`src/rtl/fm_disc_pkg.sv`:
```
// rtl/fm_disc_pkg.sv - shared widths, state type and squelch helper for fm_disc
package fm_disc_pkg;

    localparam int PHASE_W = 16;
    localparam int MAG_W   = 16;

    typedef enum logic {
        PRIME = 1'b0,
        RUN   = 1'b1
    } state_t;

    // Squelch closes only once the magnitude falls 1/8 below the open level
    function automatic logic [MAG_W-1:0] close_level(input logic [MAG_W-1:0] thr);
        return thr - (thr >> 3);
    endfunction

endpackage

```
`src/rtl/fm_disc_blk_avg.sv`:
```
// rtl/fm_disc_blk_avg.sv - block accumulator/averager over 2^AVG_LOG2 samples
module fm_disc_blk_avg #(
    parameter int W        = 16,
    parameter int AVG_LOG2 = 4,
    parameter bit SIGNED   = 1'b0
) (
    input  logic         clk,
    input  logic         reset,
    input  logic         clr,
    input  logic         en,
    input  logic [W-1:0] din,
    output logic         done,
    output logic [W-1:0] avg
);

    localparam int AW = W + AVG_LOG2;
    localparam int CW = (AVG_LOG2 > 0) ? AVG_LOG2 : 1;
    localparam logic [CW-1:0] LAST = CW'((1 << AVG_LOG2) - 1);

    logic [AW-1:0] acc;
    logic [AW-1:0] sum;
    logic [CW-1:0] cnt;

    // The average includes the completing sample, so it is formed from acc + din
    generate
        if (SIGNED) begin : g_signed
            assign sum = acc + AW'($signed(din));
            assign avg = W'($signed(sum) >>> AVG_LOG2);
        end else begin : g_unsigned
            assign sum = acc + AW'(din);
            assign avg = W'(sum >> AVG_LOG2);
        end
    endgenerate

    assign done = en && (cnt == LAST);

    // Accumulate accepted samples; restart the block on completion or flush
    always_ff @(posedge clk or negedge reset) begin
        if (!reset) begin
            acc <= '0;
            cnt <= '0;
        end else if (clr) begin
            acc <= '0;
            cnt <= '0;
        end else if (en) begin
            if (cnt == LAST) begin
                acc <= '0;
                cnt <= '0;
            end else begin
                acc <= sum;
                cnt <= cnt + 1'b1;
            end
        end
    end

endmodule

```
`src/rtl/fm_disc.sv`:
```
// rtl/fm_disc.sv - phase-difference FM discriminator with block averaging and squelch
module fm_disc
    import fm_disc_pkg::*;
#(
    parameter int AVG_LOG2 = 4
) (
    input  logic               clk,
    input  logic               reset,
    input  logic               clr,
    input  logic               valid_in,
    input  logic [MAG_W-1:0]   mag,
    input  logic [PHASE_W-1:0] angle,
    input  logic [MAG_W-1:0]   sq_thresh,
    output logic               valid_out,
    output logic [PHASE_W-1:0] freq_out,
    output logic [MAG_W-1:0]   mag_out,
    output logic               sq_open
);

    state_t             state;
    logic [PHASE_W-1:0] prev_angle;
    logic [PHASE_W-1:0] dphi;
    logic [PHASE_W-1:0] favg;
    logic [MAG_W-1:0]   mavg;
    logic               run_en;
    logic               fdone;
    logic               mdone;
    logic               blk_done;
    logic               open_nxt;

    // Only RUN samples form a difference; clr discards the coincident sample
    assign run_en   = valid_in && !clr && (state == RUN);
    assign dphi     = angle - prev_angle;
    assign blk_done = fdone && mdone;

    fm_disc_blk_avg #(
        .W        (PHASE_W),
        .AVG_LOG2 (AVG_LOG2),
        .SIGNED   (1'b1)
    ) u_freq_avg (
        .clk   (clk),
        .reset (reset),
        .clr   (clr),
        .en    (run_en),
        .din   (dphi),
        .done  (fdone),
        .avg   (favg)
    );

    fm_disc_blk_avg #(
        .W        (MAG_W),
        .AVG_LOG2 (AVG_LOG2),
        .SIGNED   (1'b0)
    ) u_mag_avg (
        .clk   (clk),
        .reset (reset),
        .clr   (clr),
        .en    (run_en),
        .din   (mag),
        .done  (mdone),
        .avg   (mavg)
    );

    // Hysteresis: open at or above threshold, close below the lower level, else hold
    always_comb begin
        open_nxt = sq_open;
        if (mavg >= sq_thresh) begin
            open_nxt = 1'b1;
        end else if (mavg < close_level(sq_thresh)) begin
            open_nxt = 1'b0;
        end
    end

    // Prime/run tracking of the previous phase sample
    always_ff @(posedge clk or negedge reset) begin
        if (!reset) begin
            state      <= PRIME;
            prev_angle <= '0;
        end else if (clr) begin
            state      <= PRIME;
        end else if (valid_in) begin
            prev_angle <= angle;
            state      <= RUN;
        end
    end

    // Registered block results; held between completion strobes
    always_ff @(posedge clk or negedge reset) begin
        if (!reset) begin
            valid_out <= 1'b0;
            freq_out  <= '0;
            mag_out   <= '0;
            sq_open   <= 1'b0;
        end else begin
            valid_out <= blk_done;
            if (blk_done) begin
                mag_out  <= mavg;
                sq_open  <= open_nxt;
                freq_out <= open_nxt ? favg : '0;
            end
        end
    end

endmodule

```
`config.mk`:
```
export PLATFORM = ihp-sg13g2
export DESIGN_NAME = fm_disc
export DESIGN_NICKNAME = d
export VERILOG_FILES = /design/src/rtl/fm_disc_pkg.sv /design/src/rtl/fm_disc_blk_avg.sv /design/src/rtl/fm_disc.sv
export SDC_FILE = /design/constraint.sdc
export NUM_CORES = 1
export LEC_CHECK = 0
export ABC_CLOCK_PERIOD_IN_PS = 2570
export BUFFER_PORTS_ARGS = -buffer_cell sg13g2_buf_2
export CORE_UTILIZATION = 56
export DETAILED_ROUTE_END_ITERATION = 10
export PLACE_DENSITY = 0.89
export SLEW_MARGIN = 40
export SYNTH_ARGS = -nofsm -noshare
export SYNTH_HDL_FRONTEND = slang
export SYNTH_SLANG_ARGS = --single-unit
```
`constraint.sdc`:
```
create_clock -name clk -period 2.57 [get_ports clk]
set_clock_uncertainty 0.05 [all_clocks]
set_input_delay 0 -clock clk [delete_from_list [all_inputs] [get_ports clk]]
set_output_delay 0 -clock clk [all_outputs]
set_load 0.005 [all_outputs]
```
==> reports/qor.txt, run 1 <==
Commonest non-fill, non-tap cells in the layout: 285 x buf_1, 144 x o21ai_1, 129 x nand2_1, 110 x buf_2, 97 x dfrbpq_1
# DRC: 0
CTS tree: built
GP Congestion: 0.499
Yosys reg bits: 99
Drt first pass iters: 5
Initial core utilization: 57.2%
Die Area: 40,300 µm²
Root Driver: buf_8
Core area: 26,800 µm²
Clock transition at path regs: 0.03 ns
Core Util, Final: 71.0%
Hold Crit Class: input port to flip-flop
Synth Cell Area: 15,400 µm²
Antenna violations before repair: 0
Slew @ Worst Pin: 0.406 ns
CP Cell Sequence: buf_2, nor2_2, or4_1, buf_2, nand3_1, buf_2, a21oi_2, a221oi_1, buf_1, nor3_2, xnor2_1, buf_2, nand2b_1, o21ai_1, buf_1, nor3_1, nand3_1, nand3_1, a21oi_1, a221oi_1, a22oi_1, buf_2, buf_2, o21ai_1
Clock sinks: 99
First-pass GRT wire length: 55,300 µm
Ys flop type: dfrbpq_1
Slowest CP cell: dfrbpq_2
Tapcell count: 0
Avg Cell Area, Syn: 13.2 µm²
Iter 0 DRT Violations: 682
Hold_ws: 0.0589 ns
Outcome: finished with violations
FF-to-FF Start: u_mag_avg.acc[2]
Relative slew slack: 83.8%
P_leak: 0.628 µW
Post-Place Cells: 1,404
Largest cells by area after synthesis: dfrbpq_1 32%, o21ai_1 8.5%, xnor2_1 6.6%
Crit path from: u_mag_avg.acc[2]
Final period util: 123%
Min setup slack post-route: -0.586 ns
Max-fanout violation count: 1
Slew Viols, Final: 0
# IOs: 86
CTS H-tree depth: 4
Number of fill cells: 1,200
Unrepaired setup endpoints after global routing: yes
FP Rows: 43
Die width: 201 µm
# diodes: 0
Total of max-cap violations: 0
Reg area: 4850 µm²
Clock buffer depth: 2
Total track usage: 11.5%
Crit path top cell by count: buf_2
Dpl ws: -0.445 ns
Crit path to: freq_out[11]
Detail Placement HPWL: 25,500 µm
Final-report hold violation count: 0
Cell Pwr Density: 276 nW/µm²
Final non-filler cell total: 1,524
Synth Net Count: 1,213
Worst skew pair latency: 0.31 ns
Total grt overflow: 0
Chip height: 201 µm
DRT Wirelength: 36,400 µm
Req. time, crit path: 2.69 ns
Most common cell after layout, fill and taps aside: buf_1
Worst hold path depth: 5
CP Capture Type: flip-flop
Post-DP Area: 17,100 µm²
Final setup viols: 27
DR WL/cell: 23.9 µm
Failing checks: fanout limit, setup timing
Maximum vdd drop: 4590 µV
Setup CP Type: flip-flop to flip-flop
Max FO, Critical Path: 6
Largest area contributor in the netlist: dfrbpq_1
Worst R2R Setup Slack: -0.59 ns
Ys Warns: 1
CP max stage delay: 0.19 ns
Vias after detailed routing: 9,865
Final net count: 1,565
Total CTS buffers: 17
R2R cell count: 24
Worst setup SP type: flip-flop
Port Buf Inserts: 85
Vias in the first global route: 8,989
Tmin final: 3.16 ns
Largest net degree at the start of global routing: 17
Crit path arrival time: 3.28 ns
Area share of the largest cell type after synthesis: 31.6%
Vias per inst: 6.47
Fmax achieved: 317 MHz
Area occupied by multi-input gates: 9490 µm²
Library cells used by synthesis: 42
Post-route cell area: 19,000 µm²
Area Growth Syn to Fin: 24.0%
Routed Antenna Nets: 0
Share of post-route cells with drive strength above 1: 13.3%
Reg2reg end: freq_out[11]
Seq/Total Area, Yosys: 31.6%
Post-Synthesis Cells: 1,161
-- layout make-up --
type | instances | area share (%)
multi-input combinational | 913 | 49.8
timing repair buffer | 425 | 18.7
sequential | 99 | 25.5
clock inverter | 13 | 0.372
inverter | 57 | 1.66
clock buffer | 17 | 3.93
-- cell families after synthesis --
logic type / count (synthesis) / synth area share (%)
AOI/OAI and AO/OA: 304 / 20.1
xor gates and xnor gates: 102 / 9.64
buffers and inverters: 149 / 7.98
DFF: 99 / 31.6
muxes: 24 / 2.91
and+or+nand+nor: 483 / 27.8
-- metrics by stage --
step           setup TNS, ns  total power [µW]
2_1_floorplan          -3.51              3230
3_5_place_dp           -9.03              3590
3_3_place_gp           -4.99              3530
6_report              -12.15              5250
5_1_grt               -17.64              5450
4_1_cts                -5.83              5160
-- worst min path at each step --
stage / startpoint / slack, ns / to
after global placement: clr / 0.12 / u_mag_avg.acc[1]
final: mag[4] / 0.06 / u_mag_avg.acc[4]
after CTS: mag[4] / 0.009 / u_mag_avg.acc[4]
after global routing: mag[4] / 0.06 / u_mag_avg.acc[4]
after detailed placement: clr / 0.13 / u_mag_avg.acc[1]
after floorplan: reset / 0.05 / freq_out[0]
-- cells in the mapped netlist (5+ instances only) --
cell and n:
nor2_1 89, dfrbpq_1 99, or3_1 12, a21oi_2 6, nor3_1 29, buf_8 11
and2_1 23, buf_2 11, buf_1 64, mux2_2 6, or4_1 6, a21oi_1 70
or2_1 12, a22oi_1 30, nor4_1 15, nand4_1 16, inv_1 54, a221oi_1 26
buf_4 6, nand3_1 53, and3_1 8, nor2b_1 25, o21ai_1 144, nand2_1 131
xor2_1 32, a21o_1 28, nand2b_1 36, mux2_1 18, xnor2_1 70, and4_1 7
nand3b_1 5
-- flip-flops by register name (all words and copies together) (netlist names) --
| signal | count |
|---|---|
| u_freq_avg.acc | 20 |
| u_mag_avg.acc | 20 |
| state | 1 |
| freq_out | 16 |
| u_freq_avg.cnt | 4 |
| prev_angle | 16 |
| valid_out | 1 |
| sq_open | 1 |
| mag_out | 16 |
| u_mag_avg.cnt | 4 |
-- where the power goes --
part | total (µW) | switching (µW) | internal, µW
clock | 1450 | 502 | 948
combinational | 1540 | 841 | 698
sequential | 2260 | 61.6 | 2200
total | 5250 | 1400 | 3840
-- what timing repair did --
item / in CTS / in global routing
setup buffers: 64 / 26
pin swaps: 92 / 51
cloned: 0 / 0
hold buffers: 23 / 0
endpoints found under the hold margin: 31 / 0
gates resized for setup: 32 / 22
endpoints found under the setup margin: 26 / 31
-- critical path: cells and delay by family (launching register included) --
family / cells / cell delay (ns)
AO/OA/AOI/OAI: 7 / 0.95
XOR/XNOR: 1 / 0.19
buffers and inverters: 8 / 0.87
flip-flops: 1 / 0.19
AND/OR/NAND/NOR: 8 / 0.79
-- routing by layer --
layer | vias up | part of all wire, % | GRT usage (%) | routed length [µm]
Metal2 | 4453 | 51 | 30.4 | 18700
Metal3 | 614 | 39 | 16.4 | 14300
Metal5 | - | 0.0055 | 0 | 2
Metal1 | 4796 | - | - | -
Metal4 | 2 | 9.5 | 0.655 | 3460
Note: power is estimated with default switching activity, not from simulation.
==> inputs of run 2 (changes only) <==
SYNTH_HIERARCHICAL = 1   (was default)
==> reports/qor.txt, run 2 <==
CTS tree: built
# DRC: 0
Slew Viols, Final: 0
Fmax achieved: 321 MHz
Iter 0 DRT Violations: 944
Final net count: 1,522
GR Util Metal3: 16.3%
Seq/Total Area, Yosys: 32.4%
CP Capture Type: flip-flop
Die Area: 39,400 µm²
Relative slew slack: 86.5%
Ys flop type: dfrbpq_1
Area Growth Syn to Fin: 26.3%
Failing checks: fanout limit, setup timing
Post-Place Cells: 1,342
Vias after detailed routing: 9,806
Avg Cell Area, Syn: 13.6 µm²
Final non-filler cell total: 1,481
Dpl ws: -0.385 ns
Yosys reg bits: 99
Outcome: finished with violations
Clock sinks: 99
# IOs: 86
Setup TNS: -10.34 ns
Largest area contributor in the netlist: dfrbpq_1
Initial core utilization: 57.8%
CTS H-tree depth: 4
First-pass GRT wire length: 55,400 µm
Max-fanout violation count: 1
Share of post-route cells with drive strength above 1: 12.8%
Most common cell after layout, fill and taps aside: buf_1
Area share of the largest cell type after synthesis: 32.4%
Min setup slack post-route: -0.546 ns
Synth Cell Area: 15,000 µm²
Final-report hold violation count: 0
Tmin final: 3.12 ns
Reg area: 4860 µm²
Area occupied by multi-input gates: 9500 µm²
CP max stage delay: 0.24 ns
CP Cell Sequence: xnor2_1, or4_1, nand4_1, buf_1, or4_2, nand3_1, a21oi_2, o21ai_1, nand2_2, buf_1, xor2_1, buf_2, buf_8, a22oi_1, nand4_1, a221oi_1, nand2b_2, nor4_2, a221oi_1, buf_2, buf_8, and2_1
Tapcell count: 0
Routed Antenna Nets: 0
GP Congestion: 0.479
Worst setup SP type: flip-flop
Unrepaired setup endpoints after global routing: yes
Core Util, Final: 73.1%
# diodes: 0
Synth top cells by count: 103 x o21ai_1, 99 x dfrbpq_1, 97 x nand2_1
Library cells used by synthesis: 38
Clock buffer depth: 2
Layer with the highest usage: Metal2
Core area: 25,900 µm²
Clock transition at path regs: 0.03 ns
Maximum vdd drop: 5500 µV
Worst R2R Setup Slack: -0.55 ns
Antenna violations before repair: 0
Req. time, crit path: 2.71 ns
Metal4 Usage GRT: 0.707%
Total CTS buffers: 17
Max FO, Critical Path: 8
Slowest CP cell: or4_2
Largest cells by area after synthesis: dfrbpq_1 32%, xnor2_1 7.2%, o21ai_1 6.2%
Number of fill cells: 1,088
Crit path arrival time: 3.26 ns
Post-Synthesis Cells: 1,100
Biggest regs: u_freq_avg/acc (20), u_mag_avg/acc (20)
Root Driver: buf_8
P_leak: 0.580 µW
Metal2 global-route usage: 31.7%
Most common cell in the netlist: o21ai_1
Final setup viols: 27
Chip height: 199 µm
DR WL/cell: 25.2 µm
Hold Crit Class: input port to flip-flop
Cell Pwr Density: 269 nW/µm²
DRT Wirelength: 37,300 µm
Final period util: 121%
Worst skew pair latency: 0.31 ns
FP Rows: 42
Detail Placement HPWL: 24,600 µm
Drt first pass iters: 5
Vias per inst: 6.62
Ys Warns: 5
Slew @ Worst Pin: 0.339 ns
Vias in the first global route: 8,843
Synth Net Count: 1,152
Port Buf Inserts: 85
Total grt overflow: 0
Die width: 199 µm
Largest net degree at the start of global routing: 17
Total of max-cap violations: 0
Commonest non-fill, non-tap cells in the layout: 270 x buf_1, 104 x buf_2, 103 x o21ai_1, 92 x dfrbpq_1, 90 x nand2_1
Setup CP Type: flip-flop to flip-flop
Total track usage: 11.7%
-- run 2: worst max-delay path, delay by kind of cell, from the launching register on --
| kind | cells | cell delay, ns |
|---|---|---|
| DFF | 1 | 0.19 |
| buffers and inverters | 6 | 0.64 |
| and+or+nand+nor | 9 | 1.19 |
| xor gates and xnor gates | 2 | 0.27 |
| AOI/OAI and AO/OA | 5 | 0.66 |
-- run 2: metal layers --
layer   vias to the layer above  wire, µm
Metal5                        -        40
Metal4                        6      3960
Metal3                      696     14200
Metal2                     4443     19100
Metal1                     4661         -
-- run 2: stage by stage --
step | power, µW | hold slack, ns | area (µm²)
after floorplan | 3030 | 0.00585 | 15000
after global placement | 3360 | 0.133 | 16800
after detailed placement | 3410 | 0.146 | 16800
after CTS | 4940 | 0.00870 | 18500
after global routing | 5300 | 0.0307 | 18900
final | 5100 | 0.0391 | 18900
-- run 2: final cells by class --
class                   count  share of cell area, %
multi-input cells         882                   50.2
inverters                  69                   2.03
repair buffers            401                   17.8
clock inverters            13                  0.374
flip-flops and latches     99                   25.7
clock buffers              17                   3.96
-- run 2: logic make-up (layout without fill, tap and decap cells) --
| family | Yosys count | after routing | synth area share, % |
|---|---|---|---|
| XOR/XNOR | 110 | 110 | 10.7 |
| buffers and inverters | 119 | 500 | 5.79 |
| AO/OA/AOI/OAI | 256 | 256 | 17.9 |
| AND/OR/NAND/NOR | 475 | 475 | 28.3 |
| multiplexers | 41 | 41 | 4.96 |
| flip-flops | 99 | 99 | 32.4 |
-- run 2: path summary, 6_finish.rpt --
| check | from | cells after the start | end |
|---|---|---|---|
| max in group asynchronous | reset | 5 | mag_out[4] |
| max reg2reg | u_mag_avg/acc[4] | 22 | freq_out[5] |
| min reg2reg | mag_out[5] | 2 | mag_out[5] |
| min | mag[3] | 5 | u_mag_avg/acc[3] |
| min in group asynchronous | reset | 2 | u_freq_avg/acc[12] |
| max | u_mag_avg/acc[4] | 22 | freq_out[5] |
-- run 2: report_power, final --
group	internal [µW]	switching, µW
clock network	948	503
registers	2170	53.7
logic	622	797
total	3740	1350
-- run 2: repair_timing --
action                                  4_1_cts  5_1_grt
endpoints found under the setup margin       21       29
pin swaps                                    48       72
resized for setup                            14       49
endpoints found under the hold margin        22        0
hold buffers                                 22        0
setup buffers                                61       34
==> inputs of run 3 (changes only) <==
BUFFER_PORTS_ARGS = -buffer_cell sg13g2_buf_1   (was -buffer_cell sg13g2_buf_2)
==> reports/qor.txt, run 3 (synthesized netlist as in run 2, its figures left out) <==
Total of max-cap violations: 0
# IOs: 86
Total grt overflow: 0
Post-DP Area: 16,800 µm²
Clock transition at path regs: 0.03 ns
GR Util Metal3: 15.8%
Crit path to: sq_open
Failing checks: fanout limit, setup timing
P_leak: 0.593 µW
Crit path from: u_mag_avg/acc[0]
Die width: 199 µm
Crit path arrival time: 3.19 ns
Metal2 global-route usage: 31.2%
WL Metal4: 2860 µm
Number of fill cells: 1,129
Antenna violations before repair: 0
Maximum vdd drop: 6470 µV
FF-to-FF Start: u_mag_avg/acc[0]
First-pass GRT wire length: 54,100 µm
Unrepaired setup endpoints after global routing: yes
Metal3 wire len: 13,100 µm
Port Buf Inserts: 85
Iter 0 DRT Violations: 800
FP Rows: 42
Outcome: finished with violations
Final non-filler cell total: 1,462
Worst skew pair latency: 0.31 ns
Vias after detailed routing: 9,423
Max FO, Critical Path: 5
Worst R2R Setup Slack: -0.48 ns
DR WL/cell: 23.7 µm
CTS tree: built
Post-route cell area: 18,600 µm²
Min setup slack post-route: -0.480 ns
Post-Place Cells: 1,350
Most common cell after layout, fill and taps aside: buf_1
Fmax achieved: 328 MHz
Tmin final: 3.05 ns
Share of post-route cells with drive strength above 1: 6.63%
Largest net degree at the start of global routing: 17
Clock buffer depth: 2
Req. time, crit path: 2.71 ns
Metal4 Usage GRT: 0.449%
Max-fanout violation count: 1
Core Util, Final: 71.8%
Core area: 25,900 µm²
Vias in the first global route: 8,719
Final total power: 5030 µW
Final period util: 119%
Initial core utilization: 57.8%
# DRC: 0
Layer with the highest usage: Metal2
Cell Pwr Density: 270 nW/µm²
Worst setup SP type: flip-flop
Clock sinks: 99
Detail Placement HPWL: 25,200 µm
Final net count: 1,503
DRT Wirelength: 34,700 µm
Final-report hold violation count: 0
Root Driver: buf_8
Tapcell count: 0
Total CTS buffers: 17
CTS H-tree depth: 4
CP Capture Type: flip-flop
R2R cell count: 25
# diodes: 0
Hold Crit Class: input port to flip-flop
Vias per inst: 6.45
Die Area: 39,400 µm²
Setup CP Type: flip-flop to flip-flop
Chip height: 199 µm
DRT Metal2 WL: 18,600 µm
Commonest non-fill, non-tap cells in the layout: 332 x buf_1, 103 x o21ai_1, 94 x dfrbpq_1, 93 x nand2_1, 90 x nor2_1
Reg2reg end: sq_open
Slew @ Worst Pin: 0.343 ns
Slew Viols, Final: 0
Biggest regs: u_freq_avg/acc (20), u_mag_avg/acc (20)
GP Congestion: 0.472
Drt first pass iters: 5
Area Growth Syn to Fin: 24.1%
Relative slew slack: 86.3%
Routed Antenna Nets: 0
Final setup viols: 25
Total track usage: 11.4%
==> run 3: cell count changes in the layout (fill, tap and decap cells not counted), moves of 3 or more <==
cell and delta:
buf_2 -83, nor3_2 -3, nor3_1 +3, nor4_2 -3
inv_1 +3, inv_2 -3, nand2_1 +3, nor4_1 +3
nand2_2 -3, buf_1 +62
==> run 3: layout make-up <==
cell class,instances,area [µm²],area share [%]
Inverter,69,379,2.04
Timing Repair Buffer,382,3110,16.7
Clock inverter,13,70.8,0.380
Multi-Input combinational cell,882,9430,50.7
Sequential cell,99,4860,26.1
Clock buffer,17,749,4.03
==> run 3: timing repair <==
action	CTS	global route
pin swaps	30	43
gates resized for setup	10	37
endpoints found under the hold margin	22	0
hold buffers	21	0
endpoints found under the setup margin	24	31
setup buffers	35	30
==> run 3: metrics by stage <==
stage	setup WS, ns	TNS, ns	hold slack, ns
floorplan	-0.271	-4.16	0.00585
global placement	-0.210	-3.43	0.132
detailed placement	-0.364	-6.45	0.140
CTS	-0.289	-5.20	0.0398
global route	-0.703	-15.42	0.0681
finish	-0.480	-9.50	0.0501
==> run 3: worst min-delay path by stage <==
| stage | from | to | cells after the start |
|---|---|---|---|
| 2_1_floorplan | clr | state | 1 |
| 3_3_place_gp | valid_in | state | 3 |
| 3_5_place_dp | valid_in | state | 3 |
| 4_1_cts | mag[3] | u_mag_avg/acc[3] | 5 |
| 5_1_grt | mag[3] | u_mag_avg/acc[3] | 5 |
| 6_report | clr | u_freq_avg/cnt[2] | 3 |
==> run 3: worst max-delay path: stages (launching register included) <==
cell      delay [ns]
dfrbpq_2        0.19
a21o_1          0.13
a221oi_1        0.14
buf_2           0.12
nor4_2          0.04
buf_2           0.10
or4_2           0.23
nand3_1         0.08
a21oi_2         0.09
o21ai_1         0.19
nand2_2         0.11
xor2_1          0.13
buf_2           0.12
o21ai_1         0.05
o21ai_1         0.07
o21ai_1         0.11
a21oi_2         0.09
nand3_1         0.08
a221oi_1        0.12
nand2b_2        0.15
buf_1           0.08
a21oi_1         0.04
a221oi_1        0.10
buf_4           0.16
buf_1           0.08
nor2b_2         0.10
==> run 3: where the power goes <==
part | switching [µW] | internal, µW
registers | 51.6 | 2170
clock network | 497 | 948
logic | 760 | 597
total | 1310 | 3720
==> run 3: routing by layer <==
layer	vias to the layer above	part of all wire [%]
Metal5	-	0.14
Metal3	566	38
Metal1	4608	-
Metal2	4239	54
Metal4	10	8.3
